$ cat src/rtl/homa_defs.sv
// Shared Homa definitions: SRPT grant-queue entry layout, SRPT codes and packet type codes.
package homa_defs;

   localparam int unsigned ENTRY_SIZE = 51;

   localparam int unsigned PEER_ID_HI      = 50;
   localparam int unsigned PEER_ID_LO      = 37;
   localparam int unsigned RPC_ID_HI       = 36;
   localparam int unsigned RPC_ID_LO       = 23;
   localparam int unsigned RECV_PKTS_HI    = 22;
   localparam int unsigned RECV_PKTS_LO    = 13;
   localparam int unsigned GRNTBLE_PKTS_HI = 12;
   localparam int unsigned GRNTBLE_PKTS_LO = 3;
   localparam int unsigned CODE_HI         = 2;
   localparam int unsigned CODE_LO         = 0;

   localparam int unsigned PEER_ID_W = PEER_ID_HI - PEER_ID_LO + 1;
   localparam int unsigned RPC_ID_W  = RPC_ID_HI - RPC_ID_LO + 1;
   localparam int unsigned PKTS_W    = RECV_PKTS_HI - RECV_PKTS_LO + 1;
   localparam int unsigned KEY_W     = PEER_ID_W + RPC_ID_W;
   localparam int unsigned OFFSET_W  = PKTS_W + 1;

   localparam logic [2:0] SRPT_UPDATE       = 3'b000;
   localparam logic [2:0] SRPT_BLOCK        = 3'b001;
   localparam logic [2:0] SRPT_UNBLOCK      = 3'b010;
   localparam logic [2:0] SRPT_EMPTY        = 3'b011;
   localparam logic [2:0] SRPT_INVALIDATE   = 3'b100;
   localparam logic [2:0] SRPT_DBUFF_UPDATE = 3'b101;
   localparam logic [2:0] SRPT_ACTIVE       = 3'b110;

   localparam logic [7:0] HOMA_GRANT_TYPE = 8'h12;

   typedef enum logic [1:0] {StIdle, StEval, StBeat0, StBeat1} tx_state_e;

endpackage

$ cat src/rtl/grant_offset_cam.sv
// Last-granted-offset tracking CAM keyed on {peer_id, rpc_id}; combinational lookup,
// registered write/clear, round-robin allocation on a miss.
module grant_offset_cam
   import homa_defs::*;
#(
   parameter int unsigned NUM_TRACK      = 16,
   parameter int unsigned NUM_TRACK_LOG2 = 4
) (
   input  logic                      ap_clk,
   input  logic                      ap_rst,
   input  logic [KEY_W-1:0]          lookup_key_i,
   output logic                      lookup_hit_o,
   output logic [NUM_TRACK_LOG2-1:0] lookup_idx_o,
   output logic [OFFSET_W-1:0]       lookup_offset_o,
   input  logic                      wr_en_i,
   input  logic [KEY_W-1:0]          wr_key_i,
   input  logic [OFFSET_W-1:0]       wr_offset_i,
   input  logic                      wr_hit_i,
   input  logic [NUM_TRACK_LOG2-1:0] wr_idx_i,
   input  logic                      clr_en_i,
   input  logic [KEY_W-1:0]          clr_key_i
);

   logic [NUM_TRACK-1:0]      valid_q;
   logic [KEY_W-1:0]          key_q   [NUM_TRACK];
   logic [OFFSET_W-1:0]       off_q   [NUM_TRACK];
   logic [NUM_TRACK_LOG2-1:0] alloc_q;
   logic [NUM_TRACK_LOG2-1:0] hit_idx;

   // Scan downward so the lowest matching index wins.
   always_comb begin
      lookup_hit_o = 1'b0;
      hit_idx      = '0;
      for (int i = NUM_TRACK - 1; i >= 0; i--) begin
         if (valid_q[i] && key_q[i] == lookup_key_i) begin
            lookup_hit_o = 1'b1;
            hit_idx      = NUM_TRACK_LOG2'(i);
         end
      end
   end

   assign lookup_idx_o    = hit_idx;
   assign lookup_offset_o = off_q[hit_idx];

   always_ff @(posedge ap_clk or posedge ap_rst) begin
      if (ap_rst) begin
         valid_q <= '0;
         alloc_q <= '0;
         for (int i = 0; i < NUM_TRACK; i++) begin
            key_q[i] <= '0;
            off_q[i] <= '0;
         end
      end else begin
         if (wr_en_i) begin
            if (wr_hit_i) begin
               off_q[wr_idx_i] <= wr_offset_i;
            end else begin
               valid_q[alloc_q] <= 1'b1;
               key_q[alloc_q]   <= wr_key_i;
               off_q[alloc_q]   <= wr_offset_i;
               alloc_q          <= alloc_q + 1'b1;
            end
         end
         if (clr_en_i) begin
            for (int i = 0; i < NUM_TRACK; i++) begin
               if (valid_q[i] && key_q[i] == clr_key_i) begin
                  valid_q[i] <= 1'b0;
               end
            end
         end
      end
   end

endmodule

$ cat src/rtl/grant_pkt_tx.sv
// Pops SRPT grant entries, suppresses non-advancing grants and serialises surviving
// grants as a two-beat Homa GRANT header on a valid/ready stream.
module grant_pkt_tx
   import homa_defs::*;
#(
   parameter int unsigned GRANT_WINDOW_PKTS = 8,
   parameter int unsigned PKT_BYTES_LOG2    = 10,
   parameter int unsigned NUM_TRACK         = 16,
   parameter int unsigned NUM_TRACK_LOG2    = 4,
   parameter logic [2:0]  SCHED_PRIO        = 3'd7
) (
   input  logic                  ap_clk,
   input  logic                  ap_rst,
   input  logic                  grant_pkt_empty_i,
   output logic                  grant_pkt_read_en_o,
   input  logic [ENTRY_SIZE-1:0] grant_pkt_data_i,
   output logic                  grant_out_valid_o,
   input  logic                  grant_out_ready_i,
   output logic [63:0]           grant_out_data_o,
   output logic                  grant_out_last_o,
   output logic [15:0]           grants_sent_o,
   output logic [15:0]           grants_dropped_o
);

   tx_state_e             state_q;
   logic [ENTRY_SIZE-1:0] entry_q;

   logic [PEER_ID_W-1:0] peer_id;
   logic [RPC_ID_W-1:0]  rpc_id;
   logic [PKTS_W-1:0]    recv_pkts;
   logic [PKTS_W-1:0]    grntble_pkts;
   logic [2:0]           code;
   logic [KEY_W-1:0]     key;
   logic [PKTS_W-1:0]    window_pkts;
   logic [OFFSET_W-1:0]  offset_pkts;
   logic [31:0]          offset_bytes;
   logic [63:0]          beat0_data;
   logic [63:0]          beat1_data;

   logic                      cam_hit;
   logic [NUM_TRACK_LOG2-1:0] cam_idx;
   logic [OFFSET_W-1:0]       cam_offset;
   logic                      cam_wr_en;
   logic                      cam_clr_en;

   assign peer_id      = entry_q[PEER_ID_HI:PEER_ID_LO];
   assign rpc_id       = entry_q[RPC_ID_HI:RPC_ID_LO];
   assign recv_pkts    = entry_q[RECV_PKTS_HI:RECV_PKTS_LO];
   assign grntble_pkts = entry_q[GRNTBLE_PKTS_HI:GRNTBLE_PKTS_LO];
   assign code         = entry_q[CODE_HI:CODE_LO];
   assign key          = {peer_id, rpc_id};

   assign window_pkts  = (grntble_pkts > PKTS_W'(GRANT_WINDOW_PKTS)) ?
                         PKTS_W'(GRANT_WINDOW_PKTS) : grntble_pkts;
   assign offset_pkts  = OFFSET_W'(recv_pkts) + OFFSET_W'(window_pkts);
   assign offset_bytes = 32'(offset_pkts) << PKT_BYTES_LOG2;

   assign beat0_data = {HOMA_GRANT_TYPE, peer_id, rpc_id, 28'd0};
   assign beat1_data = {offset_bytes, SCHED_PRIO, 29'd0};

   // The entry register holds the key through BEAT1, so the lookup result is still
   // valid when the CAM is written on the final handshake.
   assign cam_wr_en  = (state_q == StBeat1) && grant_out_ready_i;
   assign cam_clr_en = (state_q == StEval) && (code == SRPT_BLOCK);

   grant_offset_cam #(
      .NUM_TRACK      (NUM_TRACK),
      .NUM_TRACK_LOG2 (NUM_TRACK_LOG2)
   ) u_cam (
      .ap_clk          (ap_clk),
      .ap_rst          (ap_rst),
      .lookup_key_i    (key),
      .lookup_hit_o    (cam_hit),
      .lookup_idx_o    (cam_idx),
      .lookup_offset_o (cam_offset),
      .wr_en_i         (cam_wr_en),
      .wr_key_i        (key),
      .wr_offset_i     (offset_pkts),
      .wr_hit_i        (cam_hit),
      .wr_idx_i        (cam_idx),
      .clr_en_i        (cam_clr_en),
      .clr_key_i       (key)
   );

   always_ff @(posedge ap_clk or posedge ap_rst) begin
      if (ap_rst) begin
         state_q             <= StIdle;
         entry_q             <= '0;
         grant_pkt_read_en_o <= 1'b0;
         grant_out_valid_o   <= 1'b0;
         grant_out_data_o    <= '0;
         grant_out_last_o    <= 1'b0;
         grants_sent_o       <= '0;
         grants_dropped_o    <= '0;
      end else begin
         unique case (state_q)
            StIdle: begin
               if (!grant_pkt_empty_i) begin
                  entry_q             <= grant_pkt_data_i;
                  grant_pkt_read_en_o <= 1'b1;
                  state_q             <= StEval;
               end
            end
            StEval: begin
               grant_pkt_read_en_o <= 1'b0;
               if (code == SRPT_ACTIVE && !(cam_hit && offset_pkts <= cam_offset)) begin
                  grant_out_valid_o <= 1'b1;
                  grant_out_data_o  <= beat0_data;
                  grant_out_last_o  <= 1'b0;
                  state_q           <= StBeat0;
               end else begin
                  grants_dropped_o <= grants_dropped_o + 16'd1;
                  state_q          <= StIdle;
               end
            end
            StBeat0: begin
               if (grant_out_ready_i) begin
                  grant_out_data_o <= beat1_data;
                  grant_out_last_o <= 1'b1;
                  state_q          <= StBeat1;
               end
            end
            StBeat1: begin
               if (grant_out_ready_i) begin
                  grant_out_valid_o <= 1'b0;
                  grant_out_data_o  <= '0;
                  grant_out_last_o  <= 1'b0;
                  grants_sent_o     <= grants_sent_o + 16'd1;
                  state_q           <= StIdle;
               end
            end
            default: state_q <= StIdle;
         endcase
      end
   end

endmodule

$ cat config.mk
export PLATFORM = ihp-sg13g2
export DESIGN_NAME = grant_pkt_tx
export DESIGN_NICKNAME = d
export VERILOG_FILES = /design/src/rtl/homa_defs.sv /design/src/rtl/grant_offset_cam.sv /design/src/rtl/grant_pkt_tx.sv
export SDC_FILE = /design/constraint.sdc
export NUM_CORES = 2
export LEC_CHECK = 0
export ABC_AREA = 1
export BUFFER_PORTS_ARGS = -buffer_cell sg13g2_buf_1
export CORE_ASPECT_RATIO = 1.75
export CORE_MARGIN = 25
export CORE_UTILIZATION = 35
export CTS_BUF_LIST = sg13g2_buf_8
export CTS_CLUSTER_SIZE = 6
export DETAILED_ROUTE_END_ITERATION = 10
export GPL_TIMING_DRIVEN = 0
export PLACE_DENSITY_LB_ADDON = 0.1
export SLEW_MARGIN = 10
export SYNTH_ARGS = -nofsm -noshare
export SYNTH_HDL_FRONTEND = slang
export SYNTH_HIERARCHICAL = 1
export SYNTH_SLANG_ARGS = --single-unit
$ cat constraint.sdc
create_clock -name ap_clk -period 29.6 [get_ports ap_clk]
set_clock_uncertainty 0.05 [all_clocks]
set_input_delay 7.4 -clock ap_clk [delete_from_list [all_inputs] [get_ports ap_clk]]
set_output_delay 7.4 -clock ap_clk [all_outputs]
set_load 0.005 [all_outputs]
==> insert_results.sql <==
INSERT INTO impl_metrics (metric_group, metric, value, unit) VALUES
('clock_network', 'cts_buffers', '176', ''),
('worst_setup_path', 'critPathMaxStageDelay', '290', 'ps'),
('place', 'placed_cells', '7972', ''),
('power_and_ir_drop', 'power.static_leakage', '11100', 'nW'),
('drt', 'mean_routed_wirelength_per_cell', '63.5', 'um'),
('synth', 'postSynthCellCount', '7310', ''),
('power_and_ir_drop', 'power_switching', '2.97', 'mW'),
('worst_hold_path', 'hold-path-endpoint', 'grants_sent_o[15]', ''),
('sta', 'hold_ws', '229', 'ps'),
('clock_network', 'tritoncts_num_sinks', '761', ''),
('layout', 'final_cells', '8151', ''),
('power_and_ir_drop', 'clock_power_share', '0.126', ''),
('sta', 'final_number_of_setup_violating_endpoints', '0', ''),
('power_and_ir_drop', 'vdd.ir_drop.worst', '3.09', 'mV'),
('status', 'failed_checks', 'max-fanout violations', ''),
('place', 'detailedPlacementHpwl', '425', 'mm'),
('grt', 'first_pass_grt_wire_length', '652', 'mm'),
('worst_setup_path', 'timing.critical_path.mode_cell', 'buf_1', ''),
('die', 'die_h', '750', 'um'),
('sta', 'unrepaired_setup_endpoints_after_global_routing', 'false', ''),
('place', 'final_weighted_congestion_in_routability_driven_placement', '0.732', ''),
('grt', 'grt_util_all_layers', '0.192', ''),
('worst_setup_path', 'standard_cell_with_the_maximum_stage_delay_on_the_critical_path', 'buf_1', ''),
('worst_setup_path', 'crit_path_end_kind', 'register', ''),
('synth', 'ys_top_cells_by_area', 'dfrbpq_1 38%, nand2_1 10%, o21ai_1 6.5%, nor2_1 6.0%, inv_1 4.0%', ''),
('sta', 'setup_total_negative_slack', '0', 'ps'),
('synth', 'synth_area', '97900', 'um^2'),
('worst_setup_path', 'cp_data_required_time', '29900', 'ps'),
('clock_network', 'tritoncts', 'built', ''),
('sta', 'fanout_violations', '1', ''),
('power_and_ir_drop', 'seq_power_share', '0.328', ''),
('drt', 'initialDrtViolationCount', '11100', ''),
('synth', 'number_of_unique_standard_cell_types_used_by_synthesis', '42', ''),
('drt', 'routed-via-count', '65600', ''),
('worst_setup_path', 'crit_path_max_fanout', '8', ''),
('grt', 'vias_in_the_first_global_route', '56400', ''),
('clock_network', 'post_cts_resized', '0', ''),
('die', 'std_cell_rows', '184', ''),
('sta', 'slew_viol_final', '0', ''),
('synth', 'synth_largest_type_area_fraction', '0.381', ''),
('drt', 'firstDrtPassIters', '8', ''),
('place', 'portBuffers', '119', ''),
('synth', 'synthesis.yosys.warnings', '4', ''),
('die', 'core_region_area', '277000', 'um^2'),
('worst_setup_path', 'critical_path.reg2reg.startpoint', 'entry_q[25]', ''),
('clock_network', 'worstSkewPairLatency', '530', 'ps'),
('layout', 'final_nets', '8205', ''),
('status', 'result_of_the_run', 'finished, violations left', ''),
('synth', 'synth_seq_area_share', '0.381', ''),
('worst_setup_path', 'critical_path_class', 'in -> reg', ''),
('worst_setup_path', 'path_cells', 'buf_1 -> nand2_1 -> buf_4 -> nor2_2 -> buf_1 -> inv_1 -> buf_1 -> nor2_1 -> nand2_1 -> nor2_1 -> nand2_1 -> buf_1 -> nand2_1 -> buf_2 -> buf_1 -> buf_2 -> buf_1 -> nand2_1 -> o21ai_1', ''),
('synth', 'average_size_of_a_mapped_cell', '13.4', 'um^2'),
('worst_setup_path', 'r2r_slack', '22390', 'ps'),
('grt', 'grt_max_degree', '17', ''),
('worst_hold_path', 'timing.hold.worst_path_depth', '1', ''),
('power_and_ir_drop', 'switching_power_as_a_share_of_total_power', '0.481', ''),
('die', 'taps', '0', ''),
('layout', 'n_fill_cell', '18300', ''),
('drt', 'route.detailed.drc', '0', ''),
('layout', 'fin_area', '107000', 'um^2'),
('synth', 'postSynthRegisterBits', '761', ''),
('power_and_ir_drop', 'p_int', '3.20', 'mW'),
('sta', 'final.min_clock_period', '9950', 'ps'),
('clock_network', 'hold_buffers', '0', ''),
('layout', 'synthToLayoutAreaGrowth', '9.19', '%'),
('die', 'die_area', '337000', 'um^2'),
('layout', 'layout-drive-gt1-share', '0.0902', ''),
('drt', 'finalWirelength', '517', 'mm'),
('flow_run', 'maxCapViolCount', '0', ''),
('grt', 'grt_overflow_total', '0', ''),
('sta', 'worst_pin_slew', '832', 'ps');
-- synthesized netlist by cell type, types with 24 or more instances --
cell type  instances
a21oi_1          160
a221oi_1          60
a22oi_1          218
and2_1            47
buf_1            468
buf_16            45
buf_2             99
buf_4             41
buf_8            104
dfrbpq_1         761
inv_1            718
mux2_1            92
nand2_1         1379
nand2_2          143
nand2b_1          51
nand3_1          304
nand3b_1          31
nand4_1          260
nor2_1           812
nor2_2            44
nor2b_1           48
nor3_1           112
nor4_1           178
nor4_2            24
o21ai_1          704
xnor2_1          207
xor2_1           107
-- per-layer routing --
layer	GRT usage	up-vias	wire length, um
Metal3	0.214	7014	160000
Metal5	0.000482	-	5590
Metal2	0.443	31400	214000
Metal1	-	26200	-
Metal4	0.148	1022	139000
-- sequential cells by signal, indices dropped and copies added (netlist names), 2 cells and up --
signal            cells
u_cam/key_q         448
u_cam/off_q         176
entry_q              51
grant_out_data_o     29
grants_dropped_o     16
grants_sent_o        16
u_cam/valid_q        16
u_cam/alloc_q         4
state_q               2
-- worst max-delay path: cells and delay by family --
family | cells | cell delay, ps
compound gates | 1 | 60
simple gates | 8 | 960
buf+inv | 10 | 1820
-- placed cells by master (no fill, tap or decap), types with 178 or more instances in the layout --
| cell | n |
|---|---|
| inv_1 | 719 |
| dfrbpq_1 | 761 |
| buf_1 | 1097 |
| nand3_1 | 304 |
| nand4_1 | 260 |
| nor2_1 | 812 |
| nand2_1 | 1379 |
| a22oi_1 | 218 |
| buf_8 | 281 |
| xnor2_1 | 207 |
| nor4_1 | 178 |
| o21ai_1 | 704 |
-- stage by stage --
step / worst slack (ps) / total power [mW] / utilization
floorplan: 11140 / 3.63 / -
global placement: 5160 / 5.03 / 0.357
detailed placement: 19200 / 5.19 / 0.370
CTS: 19800 / 5.95 / 0.385
global route: 19530 / 6.26 / 0.385
finish: 19650 / 6.19 / 0.385
-- cell type report --
class | count | area [um^2] | share of cell area
multi-input cells | 5030 | 46700 | 0.437
flip-flops and latches | 761 | 37300 | 0.349
plain buffers | 757 | 9380 | 0.0878
repair buffers | 629 | 4570 | 0.0427
inverters | 761 | 4530 | 0.0424
clock buffers | 177 | 4170 | 0.0391
tie cells | 34 | 247 | 0.00231
clock inverters | 1 | 5.44 | 0.0000509
diodes | 1 | 5.44 | 0.0000509
-- worst max path at each step --
| stage | startpoint | slack [ps] | endpoint | depth (start not counted) |
|---|---|---|---|---|
| CTS | grant_out_ready_i | 19800 | u_cam/key_q[11] | 18 |
| finish | grant_out_ready_i | 19650 | u_cam/off_q[66] | 19 |
| global route | grant_out_ready_i | 19530 | u_cam/off_q[67] | 19 |
| floorplan | ap_rst | 11140 | u_cam/alloc_q[0] | 1 |
| global placement | ap_rst | 5160 | u_cam/key_q[239] | 2 |
| detailed placement | grant_out_ready_i | 19200 | u_cam/key_q[13] | 18 |
-- logic make-up after synthesis --
group                     Yosys count  synth area share
AOI/OAI and AO/OA                1151             0.114
xor gates and xnor gates          314            0.0466
muxes                              92            0.0171
buffers and inverters            1518             0.142
other                               1         0.0000742
DFF                               761             0.381
and+or+nand+nor                  3473             0.299
-- power groups by stage --
stage	Clock (mW)	Sequential, mW	Combinational, mW
2_1_floorplan	0	2.00	1.63
3_3_place_gp	0	2.11	2.92
3_5_place_dp	0	2.03	3.16
4_1_cts	0.763	2.02	3.17
5_1_grt	0.809	2.04	3.40
6_report	0.780	2.03	3.38
Power figures use the tool's default switching activity.
